File: config.mk
export PLATFORM = asap7
export DESIGN_NAME = shl_pipe
export DESIGN_NICKNAME = d
export VERILOG_FILES = /design/src/rtl/shl_pkg.sv /design/src/rtl/shl_pipe_stage.sv /design/src/rtl/shl_pipe.sv
export SDC_FILE = /design/constraint.sdc
export NUM_CORES = 1
export LEC_CHECK = 0
export ABC_CLOCK_PERIOD_IN_PS = 590
export BUFFER_PORTS_ARGS = -buffer_cell BUFx2_ASAP7_75t_R
export CORE_MARGIN = 1.2
export CORE_UTILIZATION = 50
export CORNER = TC
export CTS_CLUSTER_DIAMETER = 8
export DETAILED_ROUTE_END_ITERATION = 8
export PLACE_DENSITY = 0.68
export SLEW_MARGIN = 20
export SYNTH_ARGS = -nofsm -noshare
export SYNTH_HDL_FRONTEND = slang
export SYNTH_SLANG_ARGS = --single-unit
export TNS_END_PERCENT = 30
File: constraint.sdc
# times in ps, capacitances in fF
create_clock -name clk -period 590 [get_ports clk]
set_clock_uncertainty 5 [all_clocks]
set_input_delay 88.5 -clock clk [delete_from_list [all_inputs] [get_ports clk]]
set_output_delay 88.5 -clock clk [all_outputs]
set_load 2 [all_outputs]
File: src/rtl/shl_pkg.sv
// Shared types and constants for the pipelined left shifter/rotator.
package shl_pkg;

  localparam int DEF_WIDTH = 64;
  localparam int DEF_TAG_W = 4;
  localparam int DEF_SHW   = $clog2(DEF_WIDTH);

  // Shift flavour carried with each operand.
  typedef enum logic {
    SHL_LOGIC  = 1'b0,
    SHL_ROTATE = 1'b1
  } shift_op_e;

  // Contents of one pipeline stage at the default width. Other widths
  // carry the same fields as separate signals inside the module.
  typedef struct packed {
    logic [DEF_WIDTH-1:0] data;
    logic [DEF_SHW-1:0]   shamt;
    shift_op_e            op;
    logic                 carry;
    logic [DEF_TAG_W-1:0] tag;
  } stage_t;

  // Stage k (0-based) keeps only the shift-amount bits still to be
  // consumed downstream, SHW-1-k of them. These triangular slices are
  // packed back to back in one vector. This returns the bit offset of
  // stage k's slice.
  function automatic int rem_offset(input int shw, input int k);
    return k * (shw - 1) - (k * (k - 1)) / 2;
  endfunction

endpackage

File: src/rtl/shl_pipe_stage.sv
// One registered stage of the left shifter. It conditionally shifts or
// rotates by a fixed power-of-two amount and tracks the bit pushed past
// the MSB.
module shl_pipe_stage
  import shl_pkg::*;
#(
  parameter int WIDTH = DEF_WIDTH,
  parameter int TAG_W = DEF_TAG_W,
  parameter int SHAMT = 1
) (
  input  logic             clk,
  input  logic             rst_n,
  input  logic             load,
  input  logic             shift_en,
  input  logic             up_valid,
  input  logic [WIDTH-1:0] up_data,
  input  shift_op_e        up_op,
  input  logic             up_carry,
  input  logic [TAG_W-1:0] up_tag,
  output logic             valid_reg,
  output logic [WIDTH-1:0] data_reg,
  output logic             carry_reg,
  output logic [TAG_W-1:0] tag_reg
);

  logic [WIDTH-1:0] data_next;
  logic             carry_next;

  // Shift or rotate by SHAMT when this stage's amount bit is set.
  // Otherwise pass data and carry through untouched.
  always_comb begin
    data_next  = up_data;
    carry_next = up_carry;
    if (shift_en) begin
      // The carry is the last bit to cross the MSB, taken from the
      // stage input. It is the same for both ops.
      carry_next = up_data[WIDTH-SHAMT];
      if (up_op == SHL_ROTATE) begin
        data_next = {up_data[WIDTH-1-SHAMT:0], up_data[WIDTH-1:WIDTH-SHAMT]};
      end else begin
        data_next = {up_data[WIDTH-1-SHAMT:0], {SHAMT{1'b0}}};
      end
    end
  end

  // Stage register. It loads whenever downstream can make room. A
  // bubble upstream loads a cleared valid.
  always_ff @(posedge clk or negedge rst_n) begin
    if (!rst_n) begin
      valid_reg <= 1'b0;
      data_reg  <= '0;
      carry_reg <= 1'b0;
      tag_reg   <= '0;
    end else if (load) begin
      valid_reg <= up_valid;
      data_reg  <= data_next;
      carry_reg <= carry_next;
      tag_reg   <= up_tag;
    end
  end

endmodule

File: src/rtl/shl_pipe.sv
// Pipelined, back-pressured left shifter/rotator. It uses one registered
// stage per shift-amount bit, from the MSB first. Results return in
// issue order with carry-out and tag.
module shl_pipe
  import shl_pkg::*;
#(
  parameter  int WIDTH = DEF_WIDTH,
  parameter  int TAG_W = DEF_TAG_W,
  localparam int SHW   = $clog2(WIDTH)
) (
  input  logic             clk,
  input  logic             rst_n,
  input  logic             in_valid,
  output logic             in_ready,
  input  logic [WIDTH-1:0] in_data,
  input  logic [SHW-1:0]   in_shamt,
  input  shift_op_e        in_op,
  input  logic [TAG_W-1:0] in_tag,
  output logic             out_valid,
  input  logic             out_ready,
  output logic [WIDTH-1:0] out_data,
  output logic             out_carry,
  output logic [TAG_W-1:0] out_tag
);

  // Total width of the leftover shift-amount slices and of the op
  // bits. The last stage needs neither, so both sets are one stage
  // short.
  localparam int REM_TOT = SHW * (SHW - 1) / 2;
  localparam int REM_W   = (REM_TOT > 0) ? REM_TOT : 1;
  localparam int OP_W    = (SHW > 1) ? SHW - 1 : 1;

  // Outputs of each datapath stage, indexed 0..SHW-1 from the input side.
  logic [SHW-1:0]   valid_q;
  logic [WIDTH-1:0] data_q [SHW];
  logic [SHW-1:0]   carry_q;
  logic [TAG_W-1:0] tag_q  [SHW];

  // Control still travelling with each operand (stages 0..SHW-2 only).
  logic [REM_W-1:0] rem_flat;
  logic [OP_W-1:0]  op_flat;

  // accept_vec[k] means stage k may load this cycle.
  // accept_vec[SHW] is the consumer.
  logic [SHW:0] accept_vec;

  // Stall chain: a stage can load if it is empty or its occupant moves
  // on. The chain is evaluated from the output back to the input in one
  // pass.
  always_comb begin
    accept_vec      = '0;
    accept_vec[SHW] = out_ready;
    for (int k = SHW - 1; k >= 0; k--) begin
      accept_vec[k] = !valid_q[k] | accept_vec[k + 1];
    end
  end

  assign in_ready  = accept_vec[0];
  assign out_valid = valid_q[SHW-1];
  assign out_data  = data_q[SHW-1];
  assign out_carry = carry_q[SHW-1];
  assign out_tag   = tag_q[SHW-1];

  for (genvar gi = 0; gi < SHW; gi++) begin : g_stage
    // Shift-amount bit consumed here. The first stage takes the MSB
    // and shifts by WIDTH/2.
    localparam int BIT = SHW - 1 - gi;

    logic             up_valid;
    logic [WIDTH-1:0] up_data;
    logic             up_carry;
    logic [TAG_W-1:0] up_tag;
    shift_op_e        up_op;
    logic [BIT:0]     up_shamt;

    if (gi == 0) begin : g_head
      assign up_valid = in_valid;
      assign up_data  = in_data;
      assign up_carry = 1'b0;
      assign up_tag   = in_tag;
      assign up_op    = in_op;
      assign up_shamt = in_shamt;
    end else begin : g_body
      localparam int UP_OFF = rem_offset(SHW, gi - 1);
      assign up_valid = valid_q[gi-1];
      assign up_data  = data_q[gi-1];
      assign up_carry = carry_q[gi-1];
      assign up_tag   = tag_q[gi-1];
      assign up_op    = shift_op_e'(op_flat[gi-1]);
      assign up_shamt = rem_flat[UP_OFF +: BIT+1];
    end

    shl_pipe_stage #(
      .WIDTH (WIDTH),
      .TAG_W (TAG_W),
      .SHAMT (1 << BIT)
    ) u_stage (
      .clk       (clk),
      .rst_n     (rst_n),
      .load      (accept_vec[gi]),
      .shift_en  (up_shamt[BIT]),
      .up_valid  (up_valid),
      .up_data   (up_data),
      .up_op     (up_op),
      .up_carry  (up_carry),
      .up_tag    (up_tag),
      .valid_reg (valid_q[gi]),
      .data_reg  (data_q[gi]),
      .carry_reg (carry_q[gi]),
      .tag_reg   (tag_q[gi])
    );

    if (gi < SHW - 1) begin : g_ctl
      localparam int OFF = rem_offset(SHW, gi);

      logic [BIT-1:0] rem_reg;
      shift_op_e      op_reg;

      // Op and the unconsumed low amount bits move in lockstep with
      // the datapath stage, under the same load enable.
      always_ff @(posedge clk or negedge rst_n) begin
        if (!rst_n) begin
          rem_reg <= '0;
          op_reg  <= SHL_LOGIC;
        end else if (accept_vec[gi]) begin
          rem_reg <= up_shamt[BIT-1:0];
          op_reg  <= up_op;
        end
      end

      assign rem_flat[OFF +: BIT] = rem_reg;
      assign op_flat[gi]          = op_reg;
    end
  end

endmodule

==> metrics.sh, run 1 <==
SYNTH-XOR-AREA-SHARE=0
CTS.SINKS=440
CLK_PIN_SLEW_WORST_PATHS_PS=17
TRITONCTS='done'
ADDER_CELL_SHARE_OF_THE_SYNTHESIZED_AREA=0
DESIGN.PORTCOUNT=150
DIE_WIDTH_UM=28.2
CTS_RESIZED=0
CTS_BUFFERS=31
CRIT_PATH_END_KIND='register'
WORST-SLEW-PIN-TRANSITION_PS=262
HOLD_START='in_valid'
SETUP_TNS_PS=0
GP_ROUTABILITY_CONGESTION=0.571
INITIALDRTVIOLATIONCOUNT=813
SETUP.WORST_PATH.END='g_stage[1].u_stage.data_reg[41]'
HOLD_VIOL=0
MAXIMUM_LEVEL_OF_THE_CTS_H_TREE=1
MULTI_INPUT_COMB_AREA_UM2=134
FIRST_PASS_ITERS=4
PERIOD_SHARE=0.738
DOMINANT_COMBINATIONAL_CELL_FAMILY_BY_AREA_AFTER_SYNTHESIS='compound AO/OA/AOI/OAI gates'
TIMING.HOLD.WORST.CLASS='primary input to register'
FAMILY_WITH_THE_MOST_DELAY_ON_THE_WORST_PATH='buffers and inverters'
STARTING_UTILIZATION_OF_THE_CORE_AREA=0.505
SYNTH_CELLS=2407
WORST_IR_DROP_VDD_mV=4.53
SYN_AREA_PER_CELL_UM2=0.138
SYNTH.DISTINCT_CELLS=23
SYNTH-SEQ-CELLS=440
GLOBAL_ROUTE_WIRE_LENGTH_BEFORE_REPAIR_MM=10.5
BUFFER_PORTS.INSERTED=149
SYNTH_SEQUENTIAL_AREA_RATIO=0.500
INSERTEDDIODECOUNT=0
CTSLONGESTPATHBUFFERS=3
LAYOUT-DRIVE-GT1-SHARE=0.262
CORE_REGION_AREA_UM2=661
COMPOUND_GATE_FRACTION_OF_SYNTH_AREA=0.263
SYN2LAYOUT_AREA_GROWTH_PCT=12.5
SLEW_HEADROOM=0.182
FILL_CELLS=3528
GRT_MAX_DEGREE=158
CRITPATHSLOWESTCELL='DFFASRHQNx1'
R2R_SETUP_SLACK_PS=155
SYNTH.YOSYS.WARNINGS=1
RSZ0062_AT_GRT='false'
LAYOUT.CELL_AREA.NON_FILLER_UM2=375
DIE_AREA_UM2=796
SETUP-VIOLATIONS-FINAL=0
POWER.DENSITY_nW_PER_UM2=10000
DETAILROUTE.VIA_COUNT=22700
START_KIND='register'
INTERNAL-POWER_mW=2.42
DRV_SLEW=0
POWER.CLOCK.FRACTION=0.198
WORSTPATHREQUIRED_PS=662
CRIT_PATH_MAX_INCR_DELAY_PS=83
CRITICAL_PATH_STARTPOINT='g_stage[5].u_stage.valid_reg'
NETSWITCHINGPOWER_mW=1.33
RR_WORST_DEPTH=5
PATH_BUF_INV=2
WORSTSKEWPAIRLATENCY_PS=106
OVERALL_OVERFLOW_REMAINING_AFTER_GLOBAL_ROUTE=0
CRITICAL_PATH_DEPTH=5
FINALWORSTPATHREQUIREDPERIOD_PS=435
CRITICAL_PATH.REG2REG.STARTPOINT='g_stage[5].u_stage.valid_reg'
TOTAL_GLOBAL_ROUTING_TRACK_UTILIZATION=0.0999
MOST-COMMON-LAYOUT-CELLS='DFFASRHQNx1, TIEHIx1, INVx1'
CRITICAL_PATH.CELL_CHAIN='OR4x2, BUFx10, NOR2x1, BUFx6f, OA21x2'
CRITICAL_PATH_AT_PS=507
POST_SYNTH_INSTANCE_AREA_UM2=333
WIRELENGTH_MM=6.82
POWER_FRAC_SEQ=0.415
LARGEST_REGISTER_FF_COUNT=384
FP.DIEH_UM=28.2
PLACEMENTROWS=95
CLK_ROOT_BUFFER_CELL='BUFx8'
TIMING.MAX_CAP.VIOLATIONS=0
AREA_FRACTION_IN_AND_OR_NAND_AND_NOR_CELLS_AFTER_SYNTHESIS=0.138
CRIT_PATH_MAX_FANOUT=157
PLACED_AREA_UM2=359
DETAIL_ROUTE.VIAS_PER_CELL=7.24
NNETSFINAL=2948
CELLLEAKAGEPOWER_nW=234
DP_HPWL_MM=4.77
PATH_CLASS='register to register'
RUN_STATUS='completed'
REMAINING_DRC_ERRORS=0
TOP_ACHIEVABLE_CLOCK_SPEED_GHz=2.30
SHARE_COMB_OF_TOTAL_POWER=0.387
ROUTE.DETAILED.WL_PER_INST_UM=2.18
ANTENNA_VIOLATING_NETS_POST_ROUTE=0
FINAL-SEQ-AREA_UM2=167
GRT_PASS1_VIAS=19400
SWSHARE=0.355
REGTOREGENDPOINT='g_stage[1].u_stage.data_reg[41]'
## per-stage QoR
stage / hold WS [ps] / std cells / util / total power [mW] / setup WS, ps
floorplan: 47.5 / 2846 / - / 2.77 / 272
global route: 0.671 / 3129 / 0.568 / 3.88 / 147
finish: 5.98 / 3129 / 0.568 / 3.75 / 155
global placement: 48.1 / 3066 / 0.543 / 2.98 / 180
detailed placement: 49.0 / 3066 / 0.543 / 3.00 / 175
CTS: 0.407 / 3122 / 0.564 / 3.74 / 156
## layout make-up
type / instances / share of cell area
Timing Repair Buffer: 185 / 0.0459
Tap cell: 238 / 0.0185
Sequential cell: 440 / 0.445
Clock inverter: 19 / 0.00879
Inverter: 403 / 0.0470
Tie cell: 440 / 0.0513
Clock buffer: 36 / 0.0270
Multi-Input combinational cell: 1368 / 0.357
## logic make-up after synthesis
kind of cell    after synthesis
simple gates                525
other cells                   1
flops                       440
compound gates              843
buf+inv                     598
## worst register-to-register path: stages (launching register included)
cell and delay, ps:
DFFASRHQNx1 83, OR4x2 58, BUFx10 37, NOR2x1 90, BUFx6f 55, OA21x2 82
## synthesized netlist by cell type
cell type	number	share of area
DFFASRHQNx1	440	0.50
INVx1	403	0.053
NOR3x1	1	0.00048
OA221x2	1	0.00070
OR4x2	1	0.00035
NOR2x2	1	0.00044
OR3x1	124	0.033
AOI21x1	57	0.020
AO21x1	328	0.086
NAND2x1	297	0.078
OA211x2	254	0.089
BUFx6f	8	0.0035
OR2x2	6	0.0016
BUFx3	21	0.0055
NOR2x1	4	0.0010
OA21x2	172	0.053
TIEHIx1	1	0.00013
AND3x1	32	0.0084
OAI21x1	9	0.0031
BUFx2	166	0.036
AND2x2	58	0.015
OR5x1	1	0.00035
OA222x2	22	0.012
## power groups by stage
stage,clock network (mW),registers (mW),logic (mW)
5_1_grt,0.777,1.58,1.53
3_5_place_dp,0,1.58,1.43
3_3_place_gp,0,1.57,1.41
2_1_floorplan,0,1.54,1.23
6_report,0.744,1.56,1.45
4_1_cts,0.751,1.56,1.43
## worst min path at each step
stage / cells after the start / slack (ps) / to
floorplan: 1 / 47 / g_stage[1].u_stage.valid_reg
global placement: 1 / 48 / g_stage[1].u_stage.valid_reg
detailed placement: 1 / 49 / g_stage[1].u_stage.valid_reg
CTS: 2 / 0.4 / g_stage[0].u_stage.valid_reg
global route: 2 / 0.7 / g_stage[0].u_stage.valid_reg
finish: 2 / 6 / g_stage[0].u_stage.valid_reg
## per-layer routing
metal,share of wire,routed length (um),global-route usage,up-vias
M1,-,-,-,8453
M2,0.41,2760,0.265,12800
M3,0.48,3280,0.196,1291
M4,0.10,698,0.0197,83
M5,0.011,75,0.0110,0
M6,0,0,0,0
M7,0,0,0,-
## timing repair
| item | 4_1_cts | 5_1_grt |
|---|---|---|
| hold buffers | 1 | 1 |
| setup buffers | 0 | 0 |
| hold endpoints to repair | 14 | 9 |
No activity file was read; power rests on OpenSTA's default activity.
==> run 2, diff against run 1 <==
ABC_CLOCK_PERIOD_IN_PS = 425   (was 590)
clock period = 425 ps   (was 590 ps; I/O delays follow)
==> run 2 against run 1 <==
  * Clock power rose by 32%
  * Hold slack got worse by 0.99 ps
  * Combinational power is 39% higher
  * Design area is 0.85% higher
  * Sequential power grew 39%
  * Critical path depth fell by 1
  * Largest cell class unchanged
  * Critical endpoint is now in_ready
  * Wire length increased by 0.35%
  * Final cell count increased by 2.3%
  * Setup slack lost 130 ps
  * First-iteration DRC count down 16%
  * Largest power group unchanged
==> metrics.sh, run 2 (synthesis results as in run 1) <==
ROUTE.DETAILED.WL_PER_INST_UM=2.14  # -1.9%
ROUTEDLENGTHM2_MM=2.77  # +0.33%
WORST-SLEW-PIN-TRANSITION_PS=234  # -27.5 ps
CRIT_PATH_MAX_FANOUT=10  # -94%
START_KIND='register'
NNETSFINAL=3020  # +2.4%
POSTLAYOUTCOREUTIL=0.573  # +0.00483
WORST_IR_DROP_VDD_mV=5.62  # +24%
SLEW_HEADROOM=0.268  # +0.0860
INSERTEDDIODECOUNT=0  # unchanged
REPORT.POWER.TOTAL_mW=5.17  # +38%
CTS_RESIZED=0  # unchanged
CRIT_PATH_MAX_INCR_DELAY_PS=86  # +2 ps
GLOBAL_ROUTE_WIRE_LENGTH_BEFORE_REPAIR_MM=10.7  # +1.8%
TRITONCTS='done'
CELLLEAKAGEPOWER_nW=235  # +0.73%
WORSTSKEWPAIRLATENCY_PS=102  # -4 ps
CTS.SINKS=440  # unchanged
SETUP_SLACK_PS=23.7  # -131 ps
MOST-COMMON-LAYOUT-CELLS='DFFASRHQNx1, TIEHIx1, INVx1'
DESIGN.PORTCOUNT=150  # unchanged
DRV_SLEW=0  # unchanged
RUN_STATUS='completed'
ANTENNA_VIOLATING_NETS_POST_ROUTE=0  # unchanged
DPL_WORST_SLACK_PS=87.4  # -87.4 ps
PLACEMENTROWS=95  # unchanged
POWER.DENSITY_nW_PER_UM2=13700  # +37%
FINALWORSTPATHREQUIREDPERIOD_PS=401
WORSTPATHREQUIRED_PS=356  # -306 ps
TOP_ACHIEVABLE_CLOCK_SPEED_GHz=2.49
TIMING.MAX_CAP.VIOLATIONS=0  # unchanged
CRIT_PATH_END_KIND='output port'
CLK_ROOT_BUFFER_CELL='BUFx8'
FP.DIEH_UM=28.2  # unchanged
LAYOUT.CELL_AREA.NON_FILLER_UM2=378  # +0.85%
DETAILROUTE.VIA_COUNT=22900  # +1.2%
LAYOUT-DRIVE-GT1-SHARE=0.279  # +0.0177
LARGEST_REGISTER_FF_COUNT=384  # unchanged
PERIOD_SHARE=0.944
CRITPATHSLOWESTCELL='DFFASRHQNx1'
DIE_WIDTH_UM=28.2  # unchanged
REMAINING_DRC_ERRORS=0  # unchanged
M3_LENGTH_MM=3.33  # +1.4%
HOLD_VIOL=0  # unchanged
DETAIL_ROUTE.VIAS_PER_CELL=7.17  # -1.0%
TOTAL_GLOBAL_ROUTING_TRACK_UTILIZATION=0.101  # +0.00117
DIE_AREA_UM2=796  # unchanged
SYN2LAYOUT_AREA_GROWTH_PCT=13.5
CTSLONGESTPATHBUFFERS=3  # unchanged
GP_ROUTABILITY_CONGESTION=0.574  # +0.40%
SETUP-VIOLATIONS-FINAL=0  # unchanged
CRITICAL_PATH_AT_PS=333  # -175 ps
CRITICAL_PATH.CELL_CHAIN='OR5x1, NOR2x2, INVx1, BUFx2'
CORE_REGION_AREA_UM2=661  # unchanged
SETUP_TNS_PS=0  # unchanged
BUFFER_PORTS.INSERTED=149  # unchanged
WIRELENGTH_MM=6.84  # +0.35%
PLACED_AREA_UM2=361  # +0.56%
PATH_CLASS='register to output port'
CTS_BUFFERS=29  # -6.5%
M4WIRELENGTH_UM=641  # -8.2%
GRT_MAX_DEGREE=117  # -26%
INITIALDRTVIOLATIONCOUNT=682  # -16%
OVERALL_OVERFLOW_REMAINING_AFTER_GLOBAL_ROUTE=0  # unchanged
RSZ0062_AT_GRT='false'
DP_HPWL_MM=4.94  # +3.7%
STARTING_UTILIZATION_OF_THE_CORE_AREA=0.505  # unchanged
TIMING.HOLD.WORST.CLASS='primary input to register'
CLK_PIN_SLEW_WORST_PATHS_PS=16  # about the same
FIRST_PASS_ITERS=4  # unchanged
GRT_PASS1_VIAS=20200  # +3.8%
MAXIMUM_LEVEL_OF_THE_CTS_H_TREE=1  # unchanged
-- run 2: cell types whose count changed in the layout (fill, tap and decap cells not counted), moves of 2 or more --
| cell | delta |
|---|---|
| INVx6 | -2 |
| BUFx10 | +2 |
| BUFx16f | -2 |
| CKINVDCx8 | -2 |
| INVx5 | -2 |
| CKINVDCx10 | +2 |
| INVx8 | -2 |
| INVx4 | +2 |
| BUFx24 | -6 |
| BUFx8 | +2 |
| INVx3 | +2 |
| BUFx3 | +7 |
| BUFx6f | +10 |
| BUFx2 | +62 |
-- run 2: final timing paths --
path,start,cells past startpoint,end,slack [ps]
max,g_stage[5].u_stage.valid_reg,4,in_ready,24
max reg2reg,g_stage[5].u_stage.valid_reg,4,g_stage[2].u_stage.data_reg[55],52
min in group asynchronous,rst_n,4,g_stage[5].u_stage.data_reg[38],11
max in group asynchronous,rst_n,4,g_stage[4].u_stage.tag_reg[2],308
min,in_data[14],3,g_stage[0].u_stage.data_reg[14],5
min reg2reg,g_stage[1].u_stage.tag_reg[0],1,g_stage[1].u_stage.tag_reg[0],52
-- run 2: per-stage QoR --
step | hold slack [ps] | cells
4_1_cts | 0.00193 | 3195
3_3_place_gp | 52.6 | 3081
6_report | 4.99 | 3200
2_1_floorplan | 37.6 | 2846
3_5_place_dp | 52.8 | 3081
5_1_grt | 0.303 | 3200
-- run 2: final cells by class --
cell class              count  area, um2
tie cells                 440       19.2
clock inverters            15       2.41
multi-input cells        1368        134
flip-flops and latches    440        167
well taps                 238       6.94
inverters                 403       17.6
fillers                  3513        282
repair buffers            259       21.4
clock buffers              37       10.0
-- run 2: metal layers --
layer	track usage	vias up	part of all wire
M2	0.263	12900	0.41
M1	-	8596	-
M4	0.0177	94	0.094
M5	0.0127	0	0.015
M3	0.203	1308	0.49
M6	0	0	0
M7	0	-	0
-- run 2: timing repair --
item	4_1_cts	5_1_grt
endpoints found under the hold margin	88	2
hold buffers	62	2
endpoints found under the setup margin	0	1
setup buffers	0	3
-- run 2: report_power, final --
group          leakage [nW]  internal (mW)  switching, mW
logic                   139          0.993           1.02
registers              78.2           1.83          0.339
clock network          17.7          0.519          0.465
-- run 2: worst max-delay path: cells and delay by family, from the launching register on --
| kind | cells | cell delay [ps] |
|---|---|---|
| buffers and inverters | 2 | 39 |
| and+or+nand+nor | 2 | 104 |
| DFF | 1 | 86 |
